<file path="src/rtl/axis_pattern_master.sv">
// -----------------------------------------------------------------------------
// axis_pattern_master
//   AXI4-Stream source. A start pulse in IDLE launches one packet of pkt_len
//   beats. The data begins at seed and increments by one on every accepted
//   beat. TLAST marks the final beat, and backpressure through TREADY is
//   honoured.
//
// Ports
//   M_AXIS_ACLK     clock, rising edge
//   M_AXIS_ARESETN  asynchronous reset, active low; clears every output
//   start           request one packet (sampled only in IDLE)
//   pkt_len         beats in the packet, captured with an accepted start
//   seed            data of the first beat, captured with an accepted start
//   M_AXIS_TVALID   beat valid
//   M_AXIS_TDATA    beat data
//   M_AXIS_TSTRB    byte qualifiers, all ones while TVALID is high
//   M_AXIS_TLAST    final beat of the packet
//   M_AXIS_TREADY   sink ready
//   busy            packet in progress
//   done            one-cycle pulse after the final beat is accepted
//   pkt_count       completed packets, wraps
// -----------------------------------------------------------------------------
module axis_pattern_master #(
  parameter int C_M_AXIS_TDATA_WIDTH = 32,
  parameter int C_LEN_WIDTH          = 16,
  parameter int C_CNT_WIDTH          = 16
) (
  input  logic                              M_AXIS_ACLK,
  input  logic                              M_AXIS_ARESETN,
  input  logic                              start,
  input  logic [C_LEN_WIDTH-1:0]            pkt_len,
  input  logic [C_M_AXIS_TDATA_WIDTH-1:0]   seed,
  output logic                              M_AXIS_TVALID,
  output logic [C_M_AXIS_TDATA_WIDTH-1:0]   M_AXIS_TDATA,
  output logic [C_M_AXIS_TDATA_WIDTH/8-1:0] M_AXIS_TSTRB,
  output logic                              M_AXIS_TLAST,
  input  logic                              M_AXIS_TREADY,
  output logic                              busy,
  output logic                              done,
  output logic [C_CNT_WIDTH-1:0]            pkt_count
);

  localparam int DW = C_M_AXIS_TDATA_WIDTH;
  localparam int SW = C_M_AXIS_TDATA_WIDTH / 8;
  localparam int LW = C_LEN_WIDTH;
  localparam int CW = C_CNT_WIDTH;

  typedef enum logic {S_IDLE = 1'b0, S_STREAM = 1'b1} state_t;

  state_t state, state_nxt;

  // registered outputs and their next values
  logic          tvalid_q, tvalid_nxt;
  logic [DW-1:0] tdata_q,  tdata_nxt;
  logic [SW-1:0] tstrb_q,  tstrb_nxt;
  logic          tlast_q,  tlast_nxt;
  logic          busy_q,   busy_nxt;
  logic          done_q,   done_nxt;
  logic [CW-1:0] pcnt_q,   pcnt_nxt;

  // packet bookkeeping: index of the beat currently on the bus, and the
  // captured length so that later changes to pkt_len cannot disturb it
  logic [LW-1:0] beat_q,   beat_nxt;
  logic [LW-1:0] len_q,    len_nxt;

  logic          accept;
  logic          xfer;
  logic [LW-1:0] beat_inc;
  logic [LW-1:0] last_idx;

  // a zero-length request is dropped here, so STREAM never sees len_q == 0
  assign accept   = (state == S_IDLE) && start && (pkt_len != '0);
  assign xfer     = tvalid_q && M_AXIS_TREADY;
  assign beat_inc = beat_q + LW'(1);
  assign last_idx = len_q - LW'(1);

  // ---------------------------------------------------------------------------
  // state register
  // ---------------------------------------------------------------------------
  always_ff @(posedge M_AXIS_ACLK or negedge M_AXIS_ARESETN) begin
    if (!M_AXIS_ARESETN) state <= S_IDLE;
    else                 state <= state_nxt;
  end

  // ---------------------------------------------------------------------------
  // next-state logic
  // ---------------------------------------------------------------------------
  always_comb begin
    state_nxt = state;
    case (state)
      S_IDLE:   if (accept)            state_nxt = S_STREAM;
      S_STREAM: if (xfer && tlast_q)   state_nxt = S_IDLE;
      default:                         state_nxt = S_IDLE;
    endcase
  end

  // ---------------------------------------------------------------------------
  // output / datapath next values. Every output is computed here and then
  // registered, so TREADY never reaches a port combinationally.
  // ---------------------------------------------------------------------------
  always_comb begin
    tvalid_nxt = tvalid_q;
    tdata_nxt  = tdata_q;   // TDATA also holds through idle gaps
    tstrb_nxt  = tstrb_q;
    tlast_nxt  = tlast_q;
    busy_nxt   = busy_q;
    done_nxt   = 1'b0;
    pcnt_nxt   = pcnt_q;
    beat_nxt   = beat_q;
    len_nxt    = len_q;
    case (state)
      S_IDLE: begin
        if (accept) begin
          tvalid_nxt = 1'b1;
          tdata_nxt  = seed;
          tstrb_nxt  = '1;
          tlast_nxt  = (pkt_len == LW'(1));
          busy_nxt   = 1'b1;
          beat_nxt   = '0;
          len_nxt    = pkt_len;
        end
      end
      S_STREAM: begin
        if (xfer) begin
          if (tlast_q) begin
            tvalid_nxt = 1'b0;
            tstrb_nxt  = '0;
            tlast_nxt  = 1'b0;
            busy_nxt   = 1'b0;
            done_nxt   = 1'b1;
            pcnt_nxt   = pcnt_q + CW'(1);
            beat_nxt   = '0;
          end else begin
            tdata_nxt  = tdata_q + DW'(1);
            beat_nxt   = beat_inc;
            // raise TLAST as the last index is presented, not when it transfers
            tlast_nxt  = (beat_inc == last_idx);
          end
        end
      end
      default: ;
    endcase
  end

  // ---------------------------------------------------------------------------
  // output / datapath registers
  // ---------------------------------------------------------------------------
  always_ff @(posedge M_AXIS_ACLK or negedge M_AXIS_ARESETN) begin
    if (!M_AXIS_ARESETN) begin
      tvalid_q <= 1'b0;
      tdata_q  <= '0;
      tstrb_q  <= '0;
      tlast_q  <= 1'b0;
      busy_q   <= 1'b0;
      done_q   <= 1'b0;
      pcnt_q   <= '0;
      beat_q   <= '0;
      len_q    <= '0;
    end else begin
      tvalid_q <= tvalid_nxt;
      tdata_q  <= tdata_nxt;
      tstrb_q  <= tstrb_nxt;
      tlast_q  <= tlast_nxt;
      busy_q   <= busy_nxt;
      done_q   <= done_nxt;
      pcnt_q   <= pcnt_nxt;
      beat_q   <= beat_nxt;
      len_q    <= len_nxt;
    end
  end

  assign M_AXIS_TVALID = tvalid_q;
  assign M_AXIS_TDATA  = tdata_q;
  assign M_AXIS_TSTRB  = tstrb_q;
  assign M_AXIS_TLAST  = tlast_q;
  assign busy          = busy_q;
  assign done          = done_q;
  assign pkt_count     = pcnt_q;

endmodule
</file>
<file path="config.mk">
export PLATFORM = ihp-sg13g2
export DESIGN_NAME = axis_pattern_master
export DESIGN_NICKNAME = d
export VERILOG_FILES = /design/src/rtl/axis_pattern_master.sv
export SDC_FILE = /design/constraint.sdc
export NUM_CORES = 1
export LEC_CHECK = 0
export BUFFER_PORTS_ARGS = -buffer_cell sg13g2_buf_2
export CAP_MARGIN = 15
export CORE_ASPECT_RATIO = 1.1
export CORE_MARGIN = 30
export CORE_UTILIZATION = 52
export CTS_BUF_LIST = sg13g2_buf_8
export CTS_CLUSTER_SIZE = 8
export DETAILED_ROUTE_END_ITERATION = 10
export HOLD_SLACK_MARGIN = 0.15
export PLACE_DENSITY = 0.91
export SYNTH_ARGS = -nofsm -noshare
export SYNTH_HDL_FRONTEND = slang
export SYNTH_SLANG_ARGS = --single-unit
</file>
<file path="constraint.sdc">
create_clock -name M_AXIS_ACLK -period 1.5 [get_ports M_AXIS_ACLK]
set_input_delay 0.225 -clock M_AXIS_ACLK [delete_from_list [all_inputs] [get_ports M_AXIS_ACLK]]
set_output_delay 0.225 -clock M_AXIS_ACLK [all_outputs]
set_load 0.1 [all_outputs]
</file>
; ---- Word level (Yosys, flattened, before mapping)
; Index checks and enable logic that the tools add are counted.
[word_totals]
register_bits = 88
in_bits = 52
out_inout_bits = 56
wordCells = 56
[op_classes]
add_sub_neg = 4
eq_ne = 6
n_mux = 26
n_bitwise = 1
n_reduce_logical = 10
[op_table]
columns = operator, n
row1 = $mux 32, 3
row2 = $pmux 32 s2, 1
row3 = $mux 16, 3
row4 = $add 16x1->16 const B, 2
row5 = $add 32x1->32 const B, 1
row6 = $pmux 16 s2, 1
row7 = $eq 16x1->1 const B, 1
row8 = $eq 16x16->1, 1
row9 = $reduce_bool 16->1, 1
row10 = $sub 16x1->16 const B, 1
row11 = $mux 4, 3
row12 = $mux 1, 11
row13 = $reduce_and 3->1, 3
row14 = $pmux 4 s2, 1
row15 = $pmux 1 s2, 3
row16 = $logic_and 1x1->1, 4
row17 = $ne 2x1->1 const B, 2
row18 = $ne 2x2->1 const B, 2
row19 = $reduce_and 2->1, 2
row20 = $not 1->1, 1

; ---- Depth between registers and ports, before layout
; Gate-level depths: netlist of run 1.
[depth]
ltp_word = 5
ltp_mapped = 10
mapped_depth_nobuf = 7

; ---- Worst setup path after synthesis of run 1
; Ideal clock, no wire load.
[synth_path]
kind = flip-flop to flip-flop
start = register tlast_q, in the netlist M_AXIS_TLAST
end = register pcnt_q[15], in the netlist pkt_count[15]
setup_ns = 0.137
arrival_ns = 1.727
required_ns = 1.363
slack_ns = -0.365
stages_incl_launch_ff = 10
cell_sequence = dfrbpq_1 -> buf_8 -> nand3_1 -> nor3_1 -> and4_1 -> buf_2 -> and4_1 -> and2_1 -> nand3_1 -> xnor2_1
[synth_between]
elab_chain_cells = 1
[synth_lines]
columns = element, line_no
row1 = "start, declared", 56  ; logic tlast_q, tlast_nxt;
row2 = "start signal, assigned", 163  ; tlast_q <= tlast_nxt;
row3 = $reduce_and 3->1 (no line), n/a
row4 = "end signal, assigned", 166  ; pcnt_q <= pcnt_nxt;
row5 = "end, declared", 59  ; logic [CW-1:0] pcnt_q, pcnt_nxt;
; Every way passes these cells.
; A chain may end at the register's enable or synchronous reset.

; ---- Worst setup path after layout of run 1
[layout_path]
start = register beat_q[0]
end = register tlast_q, in the netlist M_AXIS_TLAST
[layout_between]
elab_chain_cells = 5
[layout_lines]
columns = element, line_no
row1 = "start, declared", 63  ; logic [LW-1:0] beat_q, beat_nxt;
row2 = "start signal, assigned", 167  ; beat_q <= beat_nxt;
row3 = $add 16x1->16, 74  ; assign beat_inc = beat_q + LW'(1);
row4 = $eq 16x16->1, 137  ; tlast_nxt = (beat_inc == last_idx);
row5 = $mux 1, 125  ; if (tlast_q) begin
row6 = $mux 1, 124  ; if (xfer) begin
row7 = $pmux 1 s2, 111  ; case (state)
; Every way passes these cells. The select of a mux whose other input is x is not followed.

==> results of run 1 <==
## synthesized netlist by cell type
cell type and number:
buf_8 1, buf_1 38, nand4_1 16, nor4_1 7, nand3b_1 8, buf_4 1
or2_1 10, a22oi_1 19, inv_1 19, or3_1 2, nor3_1 12, dfrbpq_1 84
nor2b_1 7, nor3_2 3, and2_1 9, nand2b_1 6, and3_1 4, xnor2_1 30
mux2_1 18, nand2_1 48, mux2_2 1, a21o_1 10, xor2_1 12, a21oi_1 44
nor4_2 3, buf_2 11, and4_1 5, nor2_1 25, o21ai_1 86, or4_1 1
nand3_1 32
## worst reg2reg max path: stages (launching register included)
cell,delay (ns)
dfrbpq_1,0.24
nand4_1,0.17
buf_2,0.16
nor3_2,0.17
nand4_1,0.16
o21ai_1,0.13
a22oi_1,0.10
or2_1,0.13
o21ai_1,0.08
## metrics by stage
stage	instances	worst slack [ns]	area [um^2]	power (W)
after floorplan	572	-0.1077	9056	0.007960
after global placement	723	-0.02718	10350	0.009009
after detailed placement	723	-0.07311	10350	0.009206
after CTS	755	0.009581	10840	0.01070
after global routing	766	-0.03598	10950	0.01123
final	766	0.06097	10950	0.01076
## worst min path at each step
stage	slack, ns	startpoint	to	cells past startpoint
finish	0.20	pkt_len[3]	len_q[3]	2
global route	0.18	pkt_len[9]	len_q[9]	2
CTS	0.18	pkt_len[9]	len_q[9]	2
detailed placement	0.28	pkt_count[15]	pkt_count[15]	1
global placement	0.27	pkt_count[15]	pkt_count[15]	1
floorplan	0.29	beat_q[15]	beat_q[15]	2
## layout make-up
type / instances / area [um^2] / share of cell area, %
Multi-Input combinational cell: 418 / 4373 / 39.93
Inverter: 19 / 103.4 / 0.9443
Sequential cell: 84 / 4173 / 38.10
Timing Repair Buffer: 213 / 1820 / 16.62
Clock inverter: 15 / 81.65 / 0.7455
Clock buffer: 17 / 401.0 / 3.661
## power groups by stage
stage | Sequential, W | Clock [W] | Combinational (W)
final | 0.00459 | 0.00148 | 0.00469
after global routing | 0.00467 | 0.00157 | 0.00499
after CTS | 0.00458 | 0.00149 | 0.00463
after detailed placement | 0.00461 | 0 | 0.00460
after global placement | 0.00457 | 0 | 0.00443
after floorplan | 0.00599 | 0 | 0.00197
## layer usage
layer	track usage [%]	share of wire [%]
Metal2	19.74	50
Metal3	11.84	43
Metal4	0.5413	6.9
Metal5	0	0
## logic make-up after synthesis
kind of cell              after synthesis  synth area share [%]
and+or+nand+nor                       198                 20.66
DFF                                    84                 45.98
AOI/OAI and AO/OA                     159                 16.90
muxes                                  19                 3.872
buffers and inverters                  70                 5.778
xor gates and xnor gates               42                 6.812
## flip-flops by register name, indices dropped and copies added, names as in the netlist
register	cells
M_AXIS_TDATA	32
beat_q	16
len_q	16
pkt_count	16
M_AXIS_TLAST	1
M_AXIS_TSTRB	1
done	1
state	1
## what timing repair did
action,in CTS,in global routing
resized for setup,1,9
pin swaps,1,13
setup buffers,0,11
setup endpoints to repair,1,9
gates cloned,0,0
## layout by cell type, fill, tap and decap left out
cell,count
buf_2,118
buf_1,88
o21ai_1,86
dfrbpq_1,52
nand2_1,45
a21oi_1,44
inv_1,34
dfrbpq_2,32
nand3_1,32
xnor2_1,30
nor2_1,23
a22oi_1,19
mux2_1,18
buf_8,18
nand4_1,16
xor2_1,12
nor3_1,10
a21o_1,10
or2_1,10
and2_1,9
nand3b_1,8
nor2b_1,7
nand2b_1,6
buf_4,6
nor4_1,5
and4_1,5
nor3_2,5
nor4_2,5
and3_1,4
nand2_2,3
nor2_2,2
or3_1,2
mux2_2,1
or4_1,1
==> flow_summary.ini, run 1 <==
[power]
p_leak_nw = 458.5
p_clk_share_pct = 13.7
p_sw_share_pct = 41.06
power.ir.vdd_worst_v = 0.01798
seqPwrFrac_pct = 42.7
combinational_fraction_of_design_power_pct = 43.6
pwr_density_cell_mw_per_mm2 = 982.5
net-switching-power_w = 0.004418
intPower_w = 0.006341

[critical_path]
worstSetupStartpoint = beat_q[0]
slowest_stage = dfrbpq_1
reg2reg_from = beat_q[0]
endpoint = M_AXIS_TLAST
timing.rr.end = M_AXIS_TLAST
worstPathArrival_ns = 1.54
cp.required_ns = 1.60
path_max_fanout = 5
critical_path_cell_count = 8
setup.worst_path.end_class = flop
crit_path_start_kind = flop
timing.setup.critical_path_class = flop to flop
cp_cell_sequence = nand4_1, buf_2, nor3_2, nand4_1, o21ai_1, a22oi_1, or2_1, o21ai_1
r2r_cells = 8
timing.critical_path.max_delay_family = simple AND/OR/NAND/NOR gates
r2r_slack_ns = 0.06
worstPathBufferInverterCount = 1
crit_path_max_incr_delay_ns = 0.24

[grt]
grt_remaining_overflow = 0
wire_length_of_the_first_global_routing_pass_um = 32990
grt_util_all_layers_pct = 7.814
maximum_number_of_pins_on_one_net_before_global_route_repair = 17
first_global_vias = 4827
number_of_antenna_violations_at_the_first_check_in_global_routing = 0

[drt]
residual_drc = 0
dr_wl_metal3_um = 9463
sum_of_metal4_wire_segment_lengths_after_detailed_routing_um = 1509
ant_nets = 0
drt_first_pass_iters = 4
wl_per_cell_um = 28.46
detailedRoute.firstIterationViolations = 315
finalWirelength_um = 21800
detailroute.via_count = 4997
vias_per_cell = 6.523
metal2_length_um = 10830

[clocking]
clk_latency_ns = 0.23
cts_root_buf = buf_8
tritoncts_clock_tree = built
clk_pin_slew_ns = 0.03
cts_buf_count = 17
hold_buffers = 0
clock_path_buffers = 2
tritoncts_num_sinks = 84
ctsHtreeMaxLevel = 4

[floorplan]
n_tap_cell = 0
die_area_mm2 = 0.03657
floorplan.core_area_mm2 = 0.01698
floorplan.initialDensity_pct = 52.70
fp.dieW_um = 185.1
io-pin-count = 108
dieHeight_um = 197.6
rows = 36

[timing]
drv_slew = 0
rsz0062_at_grt = true
maxSlewHeadroom_pct = 89.26
final_hold_viol_count = 0
timing_worst_slew_pin_value_ns = 0.2693
finalSetupViolations = 0
finalWorstPathRequiredPeriod_ns = 1.439
drv_fanout = 1
skew_ns = 0.004555
final_total_negative_setup_slack_ns = 0
clock.fmax_ghz = 0.6949
period_utilisation_layout_pct = 95.94
fin_worst_hold_slack_ns = 0.1998

[hold_path]
hold_path_class = input pin to flop

[layout]
post_route_cells_drive_above_1_share_pct = 24.80
final_core_util_pct = 64.49
final_net_count = 805
fillerInstances = 800
n_antenna_cell = 0
areaGrowthSynthToFinish_pct = 22.36

[placement]
dpl.hpwl_um = 17230
port_buffers = 107
gpl.final_weighted_congestion = 0.5643

[logic_synthesis]
synth_cells = 572
synth.avg_cell_area_um2 = 15.65
netlist-cell-type-count = 31
synth.net_count = 624
synth.area.top_cells = dfrbpq_1 46%, o21ai_1 8.7%, xnor2_1 4.9%
post-synth-top-area-cell = dfrbpq_1
post-synth-top-area-fraction_pct = 45.98
synth_warnings = 1
synth_sequential_area_ratio_pct = 45.98
synth_seq_cells = 84
netlist_area_mm2 = 0.008950

[status]
status = finished with violations
violations = max-fanout violations

[job]
max_cap_violation_count = 0
(Power assumes the default switching activity.)
==> inputs of run 2 (changes only) <==
--- a/config.mk
+++ b/config.mk
@@ -9,12 +9,12 @@
 export CAP_MARGIN = 15
 export CORE_ASPECT_RATIO = 1.1
 export CORE_MARGIN = 30
-export CORE_UTILIZATION = 52
+export CORE_UTILIZATION = 57
 export CTS_BUF_LIST = sg13g2_buf_8
 export CTS_CLUSTER_SIZE = 8
 export DETAILED_ROUTE_END_ITERATION = 10
 export HOLD_SLACK_MARGIN = 0.15
-export PLACE_DENSITY = 0.91
+export PLACE_DENSITY = 0.83
 export SYNTH_ARGS = -nofsm -noshare
 export SYNTH_HDL_FRONTEND = slang
 export SYNTH_SLANG_ARGS = --single-unit
==> constraint.sdc (replaced) <==
create_clock -name M_AXIS_ACLK -period 1.61 [get_ports M_AXIS_ACLK]
set_input_delay 0.2415 -clock M_AXIS_ACLK [delete_from_list [all_inputs] [get_ports M_AXIS_ACLK]]
set_output_delay 0.2415 -clock M_AXIS_ACLK [all_outputs]
set_load 0.1 [all_outputs]
==> flow_summary.ini, run 2 (synthesis gave the netlist of run 1 again) <==
[status]
status = finished with violations
violations = max-fanout violations

[layout]
layout.cells.most_common_list = 114 x buf_2, 86 x o21ai_1, 68 x buf_1, 62 x dfrbpq_1, 48 x nand2_1
most_common_cell_after_layout_fill_and_taps_aside = buf_2
filler_free_cell_count_of_the_finished_design = 739
number_of_flip_flops_under_the_largest_register_name = 32
multi_input_comb_area_mm2 = 0.004340
regArea_mm2 = 0.004155
fillerInstances = 723
final_net_count = 778
post_route_cells_drive_above_1_share_pct = 22.60
post_route_cell_area_mm2 = 0.01067
areaGrowthSynthToFinish_pct = 19.18
n_antenna_cell = 0

[floorplan]
dieHeight_um = 191.4
io-pin-count = 108
floorplan.initialDensity_pct = 58.50
die_area_mm2 = 0.03436
fp.dieW_um = 179.5
rows = 34
n_tap_cell = 0
floorplan.core_area_mm2 = 0.01530

[grt]
first_global_vias = 4651
wire_length_of_the_first_global_routing_pass_um = 31060
number_of_antenna_violations_at_the_first_check_in_global_routing = 0
maximum_number_of_pins_on_one_net_before_global_route_repair = 17
grt_remaining_overflow = 0
grt_util_all_layers_pct = 7.876

[timing]
maxSlewHeadroom_pct = 86.44
final_hold_viol_count = 0
drv_slew = 0
drv_fanout = 1
timing_worst_slew_pin_value_ns = 0.3401
fin_worst_hold_slack_ns = 0.2168
clock.fmax_ghz = 0.6406
final_total_negative_setup_slack_ns = 0
skew_ns = 0.004359
period_utilisation_layout_pct = 96.96
rsz0062_at_grt = true
finalWorstPathRequiredPeriod_ns = 1.561
finalSetupViolations = 0

[power]
p_leak_nw = 357.7
pwr_density_cell_mw_per_mm2 = 917.6
power.ir.vdd_worst_v = 0.02026

[critical_path]
cp.required_ns = 1.70
r2r_slack_ns = 0.05
timing.setup.critical_path_class = flop to flop
timing.rr.end = M_AXIS_TLAST
path_max_fanout = 7
reg2reg_from = len_q[3]
r2r_cells = 8
crit_path_start_kind = flop
setup.worst_path.end_class = flop
worstSetupStartpoint = len_q[3]
worstPathArrival_ns = 1.65

[drt]
wl_per_cell_um = 27.45
residual_drc = 0
vias_per_cell = 6.384
finalWirelength_um = 20290
ant_nets = 0
drt_first_pass_iters = 5
detailroute.via_count = 4718
detailedRoute.firstIterationViolations = 249

[hold_path]
hold_path_class = input pin to flop
min-delay-start = pkt_len[14]
hold_path_depth = 2
holdPathEnd = len_q[14]

[clocking]
tritoncts_clock_tree = built
clk_latency_ns = 0.23
cts_buf_count = 17
clk_pin_slew_ns = 0.03
ctsHtreeMaxLevel = 4
cts_root_buf = buf_8
hold_buffers = 0
tritoncts_num_sinks = 84
clock_path_buffers = 2

[placement]
dp_cells = 704
dpl_cell_area_mm2 = 0.01014
dpl.hpwl_um = 16440
gpl.final_weighted_congestion = 0.5985
port_buffers = 107

[job]
max_cap_violation_count = 0
-- run 2: changes by cell type in the layout (fill, tap and decap cells not counted), sizes merged --
cell / before / now
buf: 230 / 203
-- run 2: power breakdown --
group          switching, W  internal, W
sequential         0.000491      0.00380
combinational       0.00295      0.00120
clock              0.000558     0.000796
total               0.00400      0.00579
-- run 2: what timing repair did --
item / CTS / global route
gates resized for setup: 0 / 3
hold endpoints to repair: 0 / 0
setup buffers: 0 / 3
setup endpoints to repair: 0 / 6
-- run 2: metal layers --
metal | wire length (um) | global-route usage, % | up-vias | share of wire [%]
Metal5 | 0 | 0 | - | 0
Metal4 | 842 | 0.06494 | 0 | 4.2
Metal3 | 9072 | 12.69 | 185 | 45
Metal2 | 10370 | 19.43 | 2137 | 51
Metal1 | - | - | 2396 | -
-- run 2: how the worst max path moves through the flow --
| stage | endpoint |
|---|---|
| after global routing | M_AXIS_TLAST |
| after CTS | M_AXIS_TLAST |
| after global placement | beat_q[8] |
| after detailed placement | beat_q[5] |
| final | M_AXIS_TLAST |
| after floorplan | pkt_count[15] |
-- run 2: metrics by stage --
step | utilization [%] | setup slack [ns] | total power [W]
after detailed placement | 66.27 | -0.06916 | 0.008404
after global placement | 66.27 | 0.03312 | 0.008273
after floorplan | - | -0.02284 | 0.007375
after CTS | 69.43 | 0.06690 | 0.009776
after global routing | 69.72 | -0.01624 | 0.01023
final | 69.72 | 0.04900 | 0.009788
-- run 2: cell type report --
cell class | count | area share, %
Multi-Input combinational cell | 418 | 40.69
Sequential cell | 84 | 38.95
Timing Repair Buffer | 186 | 14.87
Clock buffer | 17 | 3.759
Inverter | 19 | 0.9696
Clock inverter | 15 | 0.7654
-- run 2: worst max-delay path: stages, from the launching register on --
cell and delay, ns:
dfrbpq_1 0.22, nor4_2 0.33, buf_2 0.17, nand3_1 0.16, nor3_2 0.13, o21ai_1 0.08, o21ai_1 0.05, nand3_1 0.16
o21ai_1 0.12
